==> src/rtl/led_blink_bank.sv <==
// N-channel LED blinker: each channel runs OFF/ON/BLINK/ONESHOT on its own half-period counter,
// reconfigured one channel per valid/ready transfer. Optional dimming via macro LED_PWM_DIM_EN.
module led_blink_bank #(
    parameter int unsigned N_CH         = 2,
    parameter int unsigned CNT_W        = 26,
    parameter int unsigned DEFAULT_HALF = 10_000_000,
    parameter logic [1:0]  RST_MODE     = 2'b10,
    parameter int unsigned PWM_W        = 4,
    localparam int unsigned CH_W        = (N_CH > 1) ? $clog2(N_CH) : 1
) (
    input  logic             hwclk,
    input  logic             reset_btn,
    input  logic             cfg_valid,
    output logic             cfg_ready,
    input  logic [CH_W-1:0]  cfg_ch,
    input  logic [1:0]       cfg_mode,
    input  logic [CNT_W-1:0] cfg_half,
    input  logic [PWM_W-1:0] cfg_duty,
    output logic [N_CH-1:0]  led,
    output logic [N_CH-1:0]  wrap
);

    typedef enum logic [1:0] {
        MODE_OFF     = 2'b00,
        MODE_ON      = 2'b01,
        MODE_BLINK   = 2'b10,
        MODE_ONESHOT = 2'b11
    } mode_e;

    mode_e            mode_q [N_CH];
    mode_e            mode_d [N_CH];
    logic [CNT_W-1:0] half_q [N_CH];
    logic [CNT_W-1:0] half_d [N_CH];
    logic [CNT_W-1:0] cnt_q  [N_CH];
    logic [CNT_W-1:0] cnt_d  [N_CH];
    logic [N_CH-1:0]  on_q;
    logic [N_CH-1:0]  on_d;
    logic [N_CH-1:0]  wrap_q;
    logic [N_CH-1:0]  wrap_d;
    logic [N_CH-1:0]  load_c;
    logic             ready_q;

    // An out-of-range channel index matches no channel, so the transfer is absorbed silently.
    always_comb begin : load_decode
        load_c = '0;
        for (int unsigned i = 0; i < N_CH; i++) begin
            load_c[i] = cfg_valid && ready_q && (cfg_ch == CH_W'(i));
        end
    end

    // Per-channel next state; a load overrides any terminal event on the same cycle.
    always_comb begin : chan_next
        mode_d = mode_q;
        half_d = half_q;
        cnt_d  = cnt_q;
        on_d   = on_q;
        wrap_d = '0;
        for (int unsigned i = 0; i < N_CH; i++) begin
            if (load_c[i]) begin
                mode_d[i] = mode_e'(cfg_mode);
                half_d[i] = cfg_half;
                cnt_d[i]  = '0;
                on_d[i]   = (cfg_mode != 2'b00);
            end else begin
                case (mode_q[i])
                    MODE_BLINK: begin
                        if (cnt_q[i] >= half_q[i]) begin
                            on_d[i]   = ~on_q[i];
                            cnt_d[i]  = '0;
                            wrap_d[i] = 1'b1;
                        end else begin
                            cnt_d[i] = cnt_q[i] + CNT_W'(1);
                        end
                    end
                    MODE_ONESHOT: begin
                        if (cnt_q[i] >= half_q[i]) begin
                            on_d[i]   = 1'b0;
                            cnt_d[i]  = '0;
                            mode_d[i] = MODE_OFF;
                            wrap_d[i] = 1'b1;
                        end else begin
                            cnt_d[i] = cnt_q[i] + CNT_W'(1);
                        end
                    end
                    default: cnt_d[i] = '0;
                endcase
            end
        end
    end

    always_ff @(posedge hwclk or negedge reset_btn) begin : chan_regs
        if (!reset_btn) begin
            for (int unsigned i = 0; i < N_CH; i++) begin
                mode_q[i] <= mode_e'(RST_MODE);
                half_q[i] <= CNT_W'(DEFAULT_HALF);
                cnt_q[i]  <= '0;
            end
            on_q    <= '0;
            wrap_q  <= '0;
            ready_q <= 1'b0;
        end else begin
            mode_q  <= mode_d;
            half_q  <= half_d;
            cnt_q   <= cnt_d;
            on_q    <= on_d;
            wrap_q  <= wrap_d;
            ready_q <= 1'b1;
        end
    end

    assign cfg_ready = ready_q;
    assign wrap      = wrap_q;

`ifdef LED_PWM_DIM_EN
    logic [PWM_W-1:0] pwm_q;
    logic [PWM_W-1:0] pwm_d;
    logic [PWM_W-1:0] duty_q [N_CH];
    logic [PWM_W-1:0] duty_d [N_CH];
    logic [N_CH-1:0]  led_q;
    logic [N_CH-1:0]  led_d;

    // led is computed from next-cycle values so it stays aligned with on/duty/pwm registers.
    always_comb begin : pwm_next
        pwm_d  = pwm_q + PWM_W'(1);
        duty_d = duty_q;
        led_d  = '0;
        for (int unsigned i = 0; i < N_CH; i++) begin
            if (load_c[i]) begin
                duty_d[i] = cfg_duty;
            end
            led_d[i] = on_d[i] && ((&duty_d[i]) || (pwm_d < duty_d[i]));
        end
    end

    always_ff @(posedge hwclk or negedge reset_btn) begin : pwm_regs
        if (!reset_btn) begin
            pwm_q <= '0;
            for (int unsigned i = 0; i < N_CH; i++) begin
                duty_q[i] <= '1;
            end
            led_q <= '0;
        end else begin
            pwm_q  <= pwm_d;
            duty_q <= duty_d;
            led_q  <= led_d;
        end
    end

    assign led = led_q;
`else
    logic unused_duty_c;
    assign unused_duty_c = ^cfg_duty;
    assign led           = on_q;
`endif

endmodule

==> config.mk <==
export PLATFORM = ihp-sg13g2
export DESIGN_NAME = led_blink_bank
export DESIGN_NICKNAME = d
export VERILOG_FILES = /design/src/rtl/led_blink_bank.sv
export SDC_FILE = /design/constraint.sdc
export NUM_CORES = 1
export LEC_CHECK = 0
export BUFFER_PORTS_ARGS = -buffer_cell sg13g2_buf_2
export CAP_MARGIN = 20
export CORE_MARGIN = 20
export CORE_UTILIZATION = 50
export CTS_CLUSTER_DIAMETER = 40
export DETAILED_ROUTE_END_ITERATION = 6
export GPL_TIMING_DRIVEN = 0
export PLACE_DENSITY = 0.79
export REMOVE_ABC_BUFFERS = 1
export SYNTH_ARGS = -nofsm -noshare
export SYNTH_HDL_FRONTEND = slang
export SYNTH_SLANG_ARGS = --single-unit
==> constraint.sdc <==
create_clock -name hwclk -period 2.45 [get_ports hwclk]
set_input_delay 0.3675 -clock hwclk [delete_from_list [all_inputs] [get_ports hwclk]]
set_output_delay 0.3675 -clock hwclk [all_outputs]
set_load 0.005 [all_outputs]
# Word-level counts from Yosys, hierarchy flattened
# Cells that the tools add are included.
[totals]
in_bits = 36
elab_cells = 67
reg_bits = 113
[classes]
bitwise = 3
muxes = 26
n_lt_le_gt_ge = 2
n_addsub = 2
reduce_logical = 16
eq_ne = 8
[ops]
columns = ["operator", "count"]
rows = [
  ["26-bit two-way mux", 6],
  ["26-bit by 1-bit adder with 26-bit output, second input constant", 2],
  ["26-bit greater-or-equal comparator", 2],
  ["1-bit two-way mux", 12],
  ["2-bit two-way mux", 6],
  ["3-bit != test, second input constant", 4],
  ["2-bit nonzero test", 5],
  ["2-bit == test, second input constant", 4],
  ["3-bit AND reduction", 2],
  ["3-bit nonzero test", 2],
  ["1-bit case mux with 2 select lines", 2],
  ["2-bit AND reduction", 2],
  ["2-bit OR reduction", 2],
  ["1-bit logical AND", 3],
  ["1-bit NOT", 3],
]

# Longest topological paths before layout
# Gate-level depths: netlist of run 1.
[depth]
word_depth = 4
ltp_mapped = 11
ltp_nobuf = 8

# Worst setup path before layout of run 1
# OpenSTA, ideal clock, no wires.
[synth_timing]
path_type = "reg2reg"
from = "register cnt_q[1] (netlist name)"
to = "register cnt_q[23] (netlist name)"
path_buffers = 3
setup_time_ps = 120
path_stages_with_launch = 12
path_slack_ps = 712
arrival_time_ps = 1618
period_less_slack_ps = 1738
cell_sequence = "dfrbpq_1 buf_8 and4_1 buf_8 nand4_1 nor3_2 and4_2 and3_1 buf_8 nand4_1 xor2_1 nor2_2"
[synth_lines]
columns = ["item", "line_no", "text"]
rows = [
  ["start, declared", "34", "logic [CNT_W-1:0] cnt_q [N_CH];"],
  ["start signal, assigned", "104", "cnt_q <= cnt_d;"],
]

==> flow_metrics.py, run 1 <==
metrics = {
    "run_status": {
        "status": "complete, but fails checks",
        "violations": "fanout limit",
    },
    "yosys": {
        "yosys.area.top_type": "dfrbpq_1",
        "postSynthAreaPerCell_um2": 17.5,
        "synth_cells": 608,
        "synth_area_um2": 10700,
        "synthTopCellsByArea": "dfrbpq_1 52%, mux2_1 6.0%, nor2_1 4.7%",
        "yosysUniqueCellTypes": 32,
        "ys_ff_latch": 113,
        "yosysSeqAreaShare_pct": 51.9,
        "synth.top_cell.area_share_pct": 51.9,
        "ys.warnings.count": 1,
    },
    "worst_setup_path": {
        "r2r_slack_ns": 0.48,
        "cp.arrival_ns": 2.20,
        "cp-end-kind": "flip-flop",
        "critPathKind": "reg2reg",
        "crit_slowest_cell": "nor4_2",
        "cp_cell_sequence": "and4_1, nand4_1, nor4_2, and4_1, and2_1, nand4_1, xor2_1, nor2_1",
        "ff2ff_path_depth": 8,
        "cp_max_fo": 8,
        "cp-start-kind": "flip-flop",
        "crit_required_ns": 2.68,
        "max_stage_delay_ns": 0.27,
    },
    "finish": {
        "multi_input_area_um2": 4620,
        "drive_gt1_share_pct": 12.5,
        "seqCellArea_um2": 5540,
        "stdcell_area_um2": 12500,
        "fill_cells": 960,
        "antenna_cells": 0,
        "nNetsFinal": 737,
        "area_growth_pct": 17.1,
    },
    "global_routing": {
        "grt_max_degree": 17,
        "grt_pass1_wl_mm": 30.0,
        "grt_pass1_vias": 4595,
        "antenna_found_initial": 0,
        "grt_usage_pct": 7.59,
        "grt_overflow": 0,
    },
    "cts": {
        "cts_root_buffer": "buf_8",
        "clockBufferDepth": 3,
        "cts.clk_slew.worst_paths_ns": 0.02,
        "cts_resized": 0,
        "cts_setup_buffers": 0,
        "clk_latency_ns": 0.36,
        "hold_buffers": 0,
        "cts_sinks": 113,
        "cts_buffers": 49,
        "tritoncts": "built",
        "htreeDepth": 5,
    },
    "detailed_routing": {
        "ant_nets": 0,
        "drt-total-wl_mm": 18.9,
        "via_per_inst": 6.44,
        "via_count": 4598,
        "first_pass_iters": 4,
        "wire_per_inst_um": 26.5,
        "first_iter_violations": 283,
        "drc": 0,
    },
    "timing": {
        "worst_pin_slew_ns": 0.303,
        "max_freq_mhz": 508,
        "max_slew_margin_pct": 87.9,
        "period_share_pct": 80.4,
        "fin_tns_setup_ns": 0,
        "drv_slew": 0,
        "hold_viol_final": 0,
        "drv_fanout": 1,
        "fin_skew_ns": 0.00337,
        "grt_setup_unrepaired": "no",
        "fin_crit_ns": 1.97,
        "setup_violations": 0,
    },
    "floorplanning": {
        "die_h_um": 186,
        "fp.coreArea_um2": 20300,
        "placementRows": 37,
        "io_pins": 41,
        "die-area_um2": 34600,
        "dieWidth_um": 186,
        "nWellTaps": 0,
        "start_util_pct": 52.4,
    },
    "power": {
        "leakagePower_nw": 589,
        "ir_drop_mv": 6.10,
        "power_density_nw_per_um2": 469,
    },
    "job": {
        "drv_cap": 0,
    },
    "placement": {
        "port_buffers": 36,
        "placed_cell_area_um2": 10900,
        "gp_congestion": 0.465,
        "dp_hpwl_mm": 13.4,
    },
    "hold_path": {
        "hold_class": "in2reg",
        "holdPathStages": 2,
    },
}
-- per-stage QoR --
stage          utilization, %  std cells  hold slack, ns  setup WS (ns)  total power [mW]
2_1_floorplan               -        572           0.272          0.693              3.02
3_3_place_gp             52.1        608           0.286          0.223              3.12
3_5_place_dp             53.6        650           0.292          0.557              3.17
4_1_cts                  61.4        714           0.156          0.493              5.86
5_1_grt                  61.4        714           0.148          0.287              6.02
6_report                 61.4        714           0.168          0.481              5.86
-- per-layer routing --
| metal | wire, um | global-route usage, % |
|---|---|---|
| Metal2 | 11000 | 21.2 |
| Metal3 | 6890 | 9.97 |
| Metal4 | 1030 | 0.550 |
| Metal5 | 0 | 0 |
-- sequential cells by signal (all words and copies together) (netlist names) --
signal / count
cnt_q: 52
cfg_ready: 1
half_q: 52
wrap: 2
led: 2
mode_q: 4
-- power by group --
part,switching (mW),internal (mW)
registers,0.103,2.71
clock network,0.747,1.95
logic,0.174,0.181
-- cell families after synthesis --
group                  synth area share [%]
other                                0.0681
flip-flops                             51.9
XOR/XNOR                               8.31
multiplexers                           5.96
AND/OR/NAND/NOR                        21.9
AO/OA/AOI/OAI                          7.18
buffers and inverters                  4.66
-- final timing paths --
check,start,endpoint
worst max-delay path,cnt_q[28],cnt_q[46]
worst min-delay path,cfg_half[19],half_q[19]
worst max register to register,cnt_q[28],cnt_q[46]
worst min register to register,half_q[33],half_q[33]
min in group asynchronous,reset_btn,half_q[8]
max in group asynchronous,reset_btn,cnt_q[6]
-- area by class of cell --
| type | instances | area share [%] |
|---|---|---|
| clock inverters | 15 | 0.654 |
| inverters | 19 | 0.828 |
| multi-input cells | 439 | 37.0 |
| flip-flops and latches | 113 | 44.3 |
| repair buffers | 78 | 5.06 |
| clock buffers | 49 | 12.0 |
| tie cells | 1 | 0.0581 |
-- layout by cell type (no fill, tap or decap), types with 3 or more instances in the layout --
cell,count
inv_1,34
o21ai_1,40
a221oi_1,7
nand2_1,55
a22oi_1,10
buf_16,16
nand2b_1,31
nor4_1,7
xnor2_1,30
and4_1,11
nor2_1,69
a21o_1,3
nand3_1,20
buf_1,42
and3_1,4
nand4_1,14
or2_1,5
xor2_1,31
dfrbpq_1,113
and2_1,9
a21oi_1,17
buf_2,36
nor2b_1,31
nor3_1,5
buf_8,33
mux2_1,35
-- worst max-delay path, delay by kind of cell, from the launching register on --
family        cells  cell delay, ns
flops             1            0.23
simple gates      7            1.47
xor+xnor          1            0.14
-- Yosys cell counts, drive strengths merged --
cell	number
nor2b	31
nand2b	31
buf	36
xnor2	30
a221oi	7
a21oi	17
nor3	6
a21o	3
mux2	35
or2	5
and2	9
inv	19
tiehi	1
and3	4
nand2	55
nand3b	1
a22oi	10
nand3	20
xor2	31
and4	12
dfrbpq	113
nor4	8
o21ai	40
nand4	14
nor2	70
Note: power is estimated with default switching activity, not from simulation.
==> run 2: changes to the inputs <==
PLACE_DENSITY = 0.82   (was 0.79)
clock period = 1.81 ns   (was 2.45 ns; I/O delays follow)
==> run 2 against run 1 <==
  * The run still ends with fanout limit unresolved
  * Global-route usage is 0.53 points higher
  * Sequential power increased by 36%
  * Register-to-register slack worse by 0.40 ns
  * Clock power increased by 36%
  * Setup slack lost 0.40 ns
  * Worst hold slack worse by 0.098 ns
  * Count of clock-buffer cells in the layout unchanged
==> flow_metrics.py, run 2 (synthesis gave the netlist of run 1 again) <==
metrics = {
    "worst_setup_path": {
        "cp_cell_sequence": "and2_1, nor3_2, a221oi_1, nand2_1, a221oi_1, a22oi_1, nand2b_2, buf_2, nor2_1",
        "critPathKind": "reg2reg",
        "cp-start-kind": "flip-flop",
        "cp_max_fo": 5,
        "crit_required_ns": 2.04,
        "cp_common_cell": "a221oi_1",
        "cp-end-kind": "flip-flop",
        "max_stage_delay_ns": 0.25,
        "ff2ff_path_depth": 9,
        "cp.arrival_ns": 1.96,
        "crit_slowest_cell": "a221oi_1",
    },
    "finish": {
        "drive_gt1_share_pct": 14.7,
        "antenna_cells": 0,
        "top_regs": "cnt_q x52, half_q x52, mode_q x4",
        "area_growth_pct": 18.5,
        "fill_cells": 898,
        "nNetsFinal": 746,
        "final_common_cell": "dfrbpq_1",
        "final_cell_mix": "112 x dfrbpq_1, 69 x nor2_1, 55 x nand2_1",
    },
    "global_routing": {
        "antenna_found_initial": 0,
        "grt_pass1_wl_mm": 31.9,
        "grt_usage_pct": 8.12,
        "grt_overflow": 0,
        "grt_pass1_vias": 4770,
        "grt_max_degree": 17,
    },
    "power": {
        "leakagePower_nw": 592,
        "ir_drop_mv": 13.5,
        "power_density_nw_per_um2": 633,
        "p_total_mw": 7.99,
    },
    "timing": {
        "period_share_pct": 95.3,
        "fin_ws_ns": 0.0851,
        "drv_fanout": 1,
        "setup_violations": 0,
        "hold_viol_final": 0,
        "worst_pin_slew_ns": 0.280,
        "drv_slew": 0,
        "fin_crit_ns": 1.72,
        "max_slew_margin_pct": 88.8,
        "max_freq_mhz": 580,
        "fin_skew_ns": 0.00579,
        "whs_ns": 0.0709,
    },
    "cts": {
        "clk_latency_ns": 0.36,
        "tritoncts": "built",
        "cts.clk_slew.worst_paths_ns": 0.02,
        "clockBufferDepth": 3,
        "cts_sinks": 113,
        "htreeDepth": 5,
        "cts_root_buffer": "buf_8",
        "cts_buffers": 49,
    },
    "floorplanning": {
        "fp.coreArea_um2": 20300,
        "placementRows": 37,
        "nWellTaps": 0,
        "io_pins": 41,
        "die_h_um": 186,
        "dieWidth_um": 186,
        "start_util_pct": 52.4,
        "die-area_um2": 34600,
    },
    "detailed_routing": {
        "route.metal3.wl_mm": 7.17,
        "wire_per_inst_um": 28.0,
        "dr_wl_metal4_mm": 1.34,
        "via_count": 4761,
        "first_pass_iters": 4,
        "drt-total-wl_mm": 20.2,
        "drc": 0,
        "ant_nets": 0,
        "highest_layer": "Metal4",
        "via_per_inst": 6.59,
        "wl_metal2_mm": 11.7,
        "first_iter_violations": 389,
    },
    "placement": {
        "gp_congestion": 0.469,
        "post-place-ws_ns": -0.0958,
        "port_buffers": 36,
        "dp_hpwl_mm": 13.6,
    },
    "job": {
        "drv_cap": 0,
    },
    "run_status": {
        "violations": "fanout limit",
        "status": "complete, but fails checks",
    },
    "hold_path": {
        "holdPathStages": 2,
        "hold_class": "in2reg",
    },
}
## run 2: cell count changes in the layout (fill, tap and decap cells not counted), sizes merged
cell	delta
buf	+9
## run 2: timing repair
| item | 4_1_cts | 5_1_grt |
|---|---|---|
| gates resized for setup | 6 | 12 |
| hold buffers | 0 | 0 |
| endpoints found under the setup margin | 34 | 53 |
| setup buffers | 3 | 7 |
| cloned | 0 | 0 |
| pin swaps | 3 | 10 |
## run 2: through the flow
step | utilization (%) | instance area [um^2] | std cells | setup TNS (ns)
2_1_floorplan | - | 10300 | 572 | 0
6_report | 62.1 | 12600 | 723 | 0
5_1_grt | 62.1 | 12600 | 723 | -0.615
4_1_cts | 61.7 | 12500 | 717 | 0
3_5_place_dp | 53.6 | 10900 | 650 | -1.46
3_3_place_gp | 52.1 | 10600 | 608 | -7.87
## run 2: final timing paths
path                         endpoint         from  slack (ns)
hold reg to reg            half_q[46]   half_q[46]        0.30
setup reg to reg            cnt_q[35]    cnt_q[46]        0.09
hold / removal             half_q[33]  cfg_half[7]        0.07
max in group asynchronous    cnt_q[4]    reset_btn        0.95
setup / recovery            cnt_q[35]    cnt_q[46]        0.09
min in group asynchronous   cnt_q[43]    reset_btn        0.42
## run 2: worst max-delay path, delay by kind of cell, from the launching register on
kind,cells,cell delay [ns]
AOI/OAI and AO/OA,3,0.63
buffers and inverters,1,0.14
and+or+nand+nor,5,0.62
DFF,1,0.22
## run 2: layout make-up
type | count | area (um^2) | share of cell area, %
Timing Repair Buffer | 87 | 735 | 5.82
Tie cell | 1 | 7.26 | 0.0575
Sequential cell | 113 | 5540 | 43.9
Clock inverter | 15 | 81.6 | 0.647
Inverter | 19 | 103 | 0.819
Multi-Input combinational cell | 439 | 4660 | 36.9
Clock buffer | 49 | 1500 | 11.9
## run 2: routing by layer
layer / vias to the layer above / global-route usage, %
Metal1: 2360 / -
Metal2: 2195 / 23.1
Metal3: 206 / 10.3
Metal4: 0 / 0.694
Metal5: - / 0
## run 2: power breakdown
group	switching, mW	internal [mW]
Combinational	0.253	0.256
Clock	1.03	2.64
Sequential	0.144	3.66
==> run 3: changes to the inputs <==
ABC_AREA = 1   (was not set)
SKIP_CTS_REPAIR_TIMING = 1   (was not set)
==> run 3 against run 2 <==
  * The run ends with fanout limit, setup timing unresolved
  * First-iteration DRC count is 44% lower
  * Via count is 5.6% higher
  * Critical path depth is 7 higher
  * Wire length is 5.1% lower
  * Critical endpoint is now cnt_q[49]
  * Die area is 2.8% lower
  * Clock skew is 0.0028 ns higher
  * Setup slack worse by 0.27 ns
==> flow_metrics.py, run 3 <==
metrics = {
    "run_status": {
        "status": "complete, but fails checks",
        "violations": "fanout limit, setup timing",
    },
    "detailed_routing": {
        "first_iter_violations": 219,
        "via_per_inst": 5.90,
        "drt-total-wl_mm": 19.2,
        "via_count": 5027,
        "drc": 0,
        "wire_per_inst_um": 22.6,
        "first_pass_iters": 4,
        "ant_nets": 0,
    },
    "finish": {
        "finish.utilization_pct": 64.6,
        "area_growth_pct": 25.7,
        "top_regs": "cnt_q x52, half_q x52, mode_q x4",
        "nNetsFinal": 875,
        "drive_gt1_share_pct": 17.1,
        "final_common_cell": "nand2_1",
        "multi_input_area_um2": 4240,
        "final_cell_mix": "113 x nand2_1, 108 x dfrbpq_1, 104 x nor2_1",
        "seqCellArea_um2": 5540,
        "finalNonFillerCells": 852,
        "fill_cells": 967,
        "antenna_cells": 0,
    },
    "timing": {
        "worst_pin_slew_ns": 0.242,
        "max_freq_mhz": 501,
        "fin_crit_ns": 2.00,
        "grt_setup_unrepaired": "yes",
        "drv_fanout": 1,
        "fin_ws_ns": -0.186,
        "period_share_pct": 110,
        "fin_skew_ns": 0.00862,
        "fin_tns_setup_ns": -1.19,
        "drv_slew": 0,
        "max_slew_margin_pct": 90.4,
        "hold_viol_final": 0,
        "setup_violations": 14,
    },
    "worst_setup_path": {
        "cp_cell_sequence": "nand2_2, nor3_2, nand4_1, buf_2, nor3_2, nand3_1, nor3_2, nand3_1, buf_4, nor2_2, nand2_2, nor3_2, buf_1, nand2_1, nand2_2, nor2_2",
        "cpLargestDelayFamily": "simple AND/OR/NAND/NOR gates",
        "crit_slowest_cell": "dfrbpq_2",
        "cp.arrival_ns": 2.24,
        "cp_max_fo": 4,
        "cp_common_cell": "nor3_2",
        "cp-end-kind": "flip-flop",
        "path_buf_inv": 3,
        "cp-start-kind": "flip-flop",
        "crit_required_ns": 2.05,
        "max_stage_delay_ns": 0.19,
        "critPathKind": "reg2reg",
    },
    "yosys": {
        "yosys.area.top_type": "dfrbpq_1",
        "synth_area_um2": 10300,
        "synth_cells": 685,
        "synthTopCellsByArea": "dfrbpq_1 54%, nand2_1 8.7%, nor2_1 7.8%",
        "postSynthAreaPerCell_um2": 15.0,
        "ys.warnings.count": 1,
        "yosysUniqueCellTypes": 28,
        "ys_ff_latch": 113,
        "synth_flop_cell": "dfrbpq_1",
        "synthTopCellsByCount": "123 x nand2_1, 113 x dfrbpq_1, 111 x nor2_1, 85 x inv_1, 41 x o21ai_1",
        "synth.top_cell.area_share_pct": 53.8,
        "yosysSeqAreaShare_pct": 53.8,
        "synth.most_common_cell": "nand2_1",
    },
    "power": {
        "ir_drop_mv": 19.7,
        "power_density_nw_per_um2": 643,
        "p_total_mw": 8.31,
        "leakagePower_nw": 535,
    },
    "cts": {
        "cts_sinks": 113,
        "htreeDepth": 5,
        "clockBufferDepth": 3,
        "clk_latency_ns": 0.36,
        "tritoncts": "built",
        "cts.clk_slew.worst_paths_ns": 0.02,
        "cts_root_buffer": "buf_8",
        "cts_buffers": 49,
    },
    "floorplanning": {
        "dieWidth_um": 183,
        "die_h_um": 183,
        "start_util_pct": 51.4,
        "die-area_um2": 33600,
        "placementRows": 37,
        "io_pins": 41,
        "fp.coreArea_um2": 20000,
        "nWellTaps": 0,
    },
    "placement": {
        "post-place-ws_ns": -0.490,
        "dp_hpwl_mm": 13.6,
        "port_buffers": 36,
        "gp_congestion": 0.552,
        "dpl.cell_count": 746,
    },
    "job": {
        "drv_cap": 0,
    },
    "global_routing": {
        "grt_pass1_wl_mm": 30.1,
        "grt_pass1_vias": 4875,
        "grt_usage_pct": 7.61,
        "antenna_found_initial": 0,
        "grt_overflow": 0,
        "grt_max_degree": 17,
    },
    "hold_path": {
        "hold_class": "in2reg",
    },
}
run 3: cell count changes after synthesis, moves of 29 or more:
cell	previous run	this run
nor3_1	5	34
inv_1	19	85
nand2_1	55	123
xor2_1	31	2
mux2_1	35	6
nor2_1	69	111
run 3: logic make-up (layout without fill, tap and decap cells):
family	after synthesis	in the layout	share of synthesized area [%]
flip-flops	113	113	53.8
buffers and inverters	105	272	5.93
AND/OR/NAND/NOR	342	342	27.1
other	1	1	0.0706
AO/OA/AOI/OAI	97	97	9.06
multiplexers	6	6	1.06
XOR/XNOR	21	21	2.96
run 3: area by class of cell:
cell class | instances | share of cell area (%)
Timing Repair Buffer | 123 | 8.30
Clock inverter | 15 | 0.632
Clock buffer | 49 | 11.6
Sequential cell | 113 | 42.9
Multi-Input combinational cell | 466 | 32.8
Tie cell | 1 | 0.0562
Inverter | 85 | 3.61
run 3: worst paths after layout:
| check | cells past startpoint | slack [ns] | startpoint | endpoint |
|---|---|---|---|---|
| min in group asynchronous | 3 | 0.39 | reset_btn | half_q[7] |
| hold / removal | 2 | 0.05 | cfg_half[23] | half_q[49] |
| setup / recovery | 16 | -0.19 | cnt_q[26] | cnt_q[49] |
| max in group asynchronous | 5 | 0.86 | reset_btn | cnt_q[7] |
| setup reg to reg | 16 | -0.19 | cnt_q[26] | cnt_q[49] |
| hold reg to reg | 1 | 0.27 | mode_q[1] | wrap[1] |
run 3: report_power, final:
group | switching, mW | internal, mW
Sequential | 0.140 | 3.76
Clock | 1.04 | 2.64
Combinational | 0.413 | 0.326
run 3: layer usage:
layer	wire length (um)	up-vias	track usage (%)
Metal2	10800	2273	20.4
Metal5	0	-	0
Metal4	746	0	0.202
Metal1	-	2624	-
Metal3	7710	130	11.0
run 3: metrics by stage:
| step | cell area, um^2 | hold slack [ns] |
|---|---|---|
| after floorplan | 10100 | 0.249 |
| after detailed placement | 10800 | 0.258 |
| after global routing | 12900 | 0.0266 |
| after CTS | 12400 | 0.0387 |
| final | 12900 | 0.0519 |
| after global placement | 10500 | 0.263 |
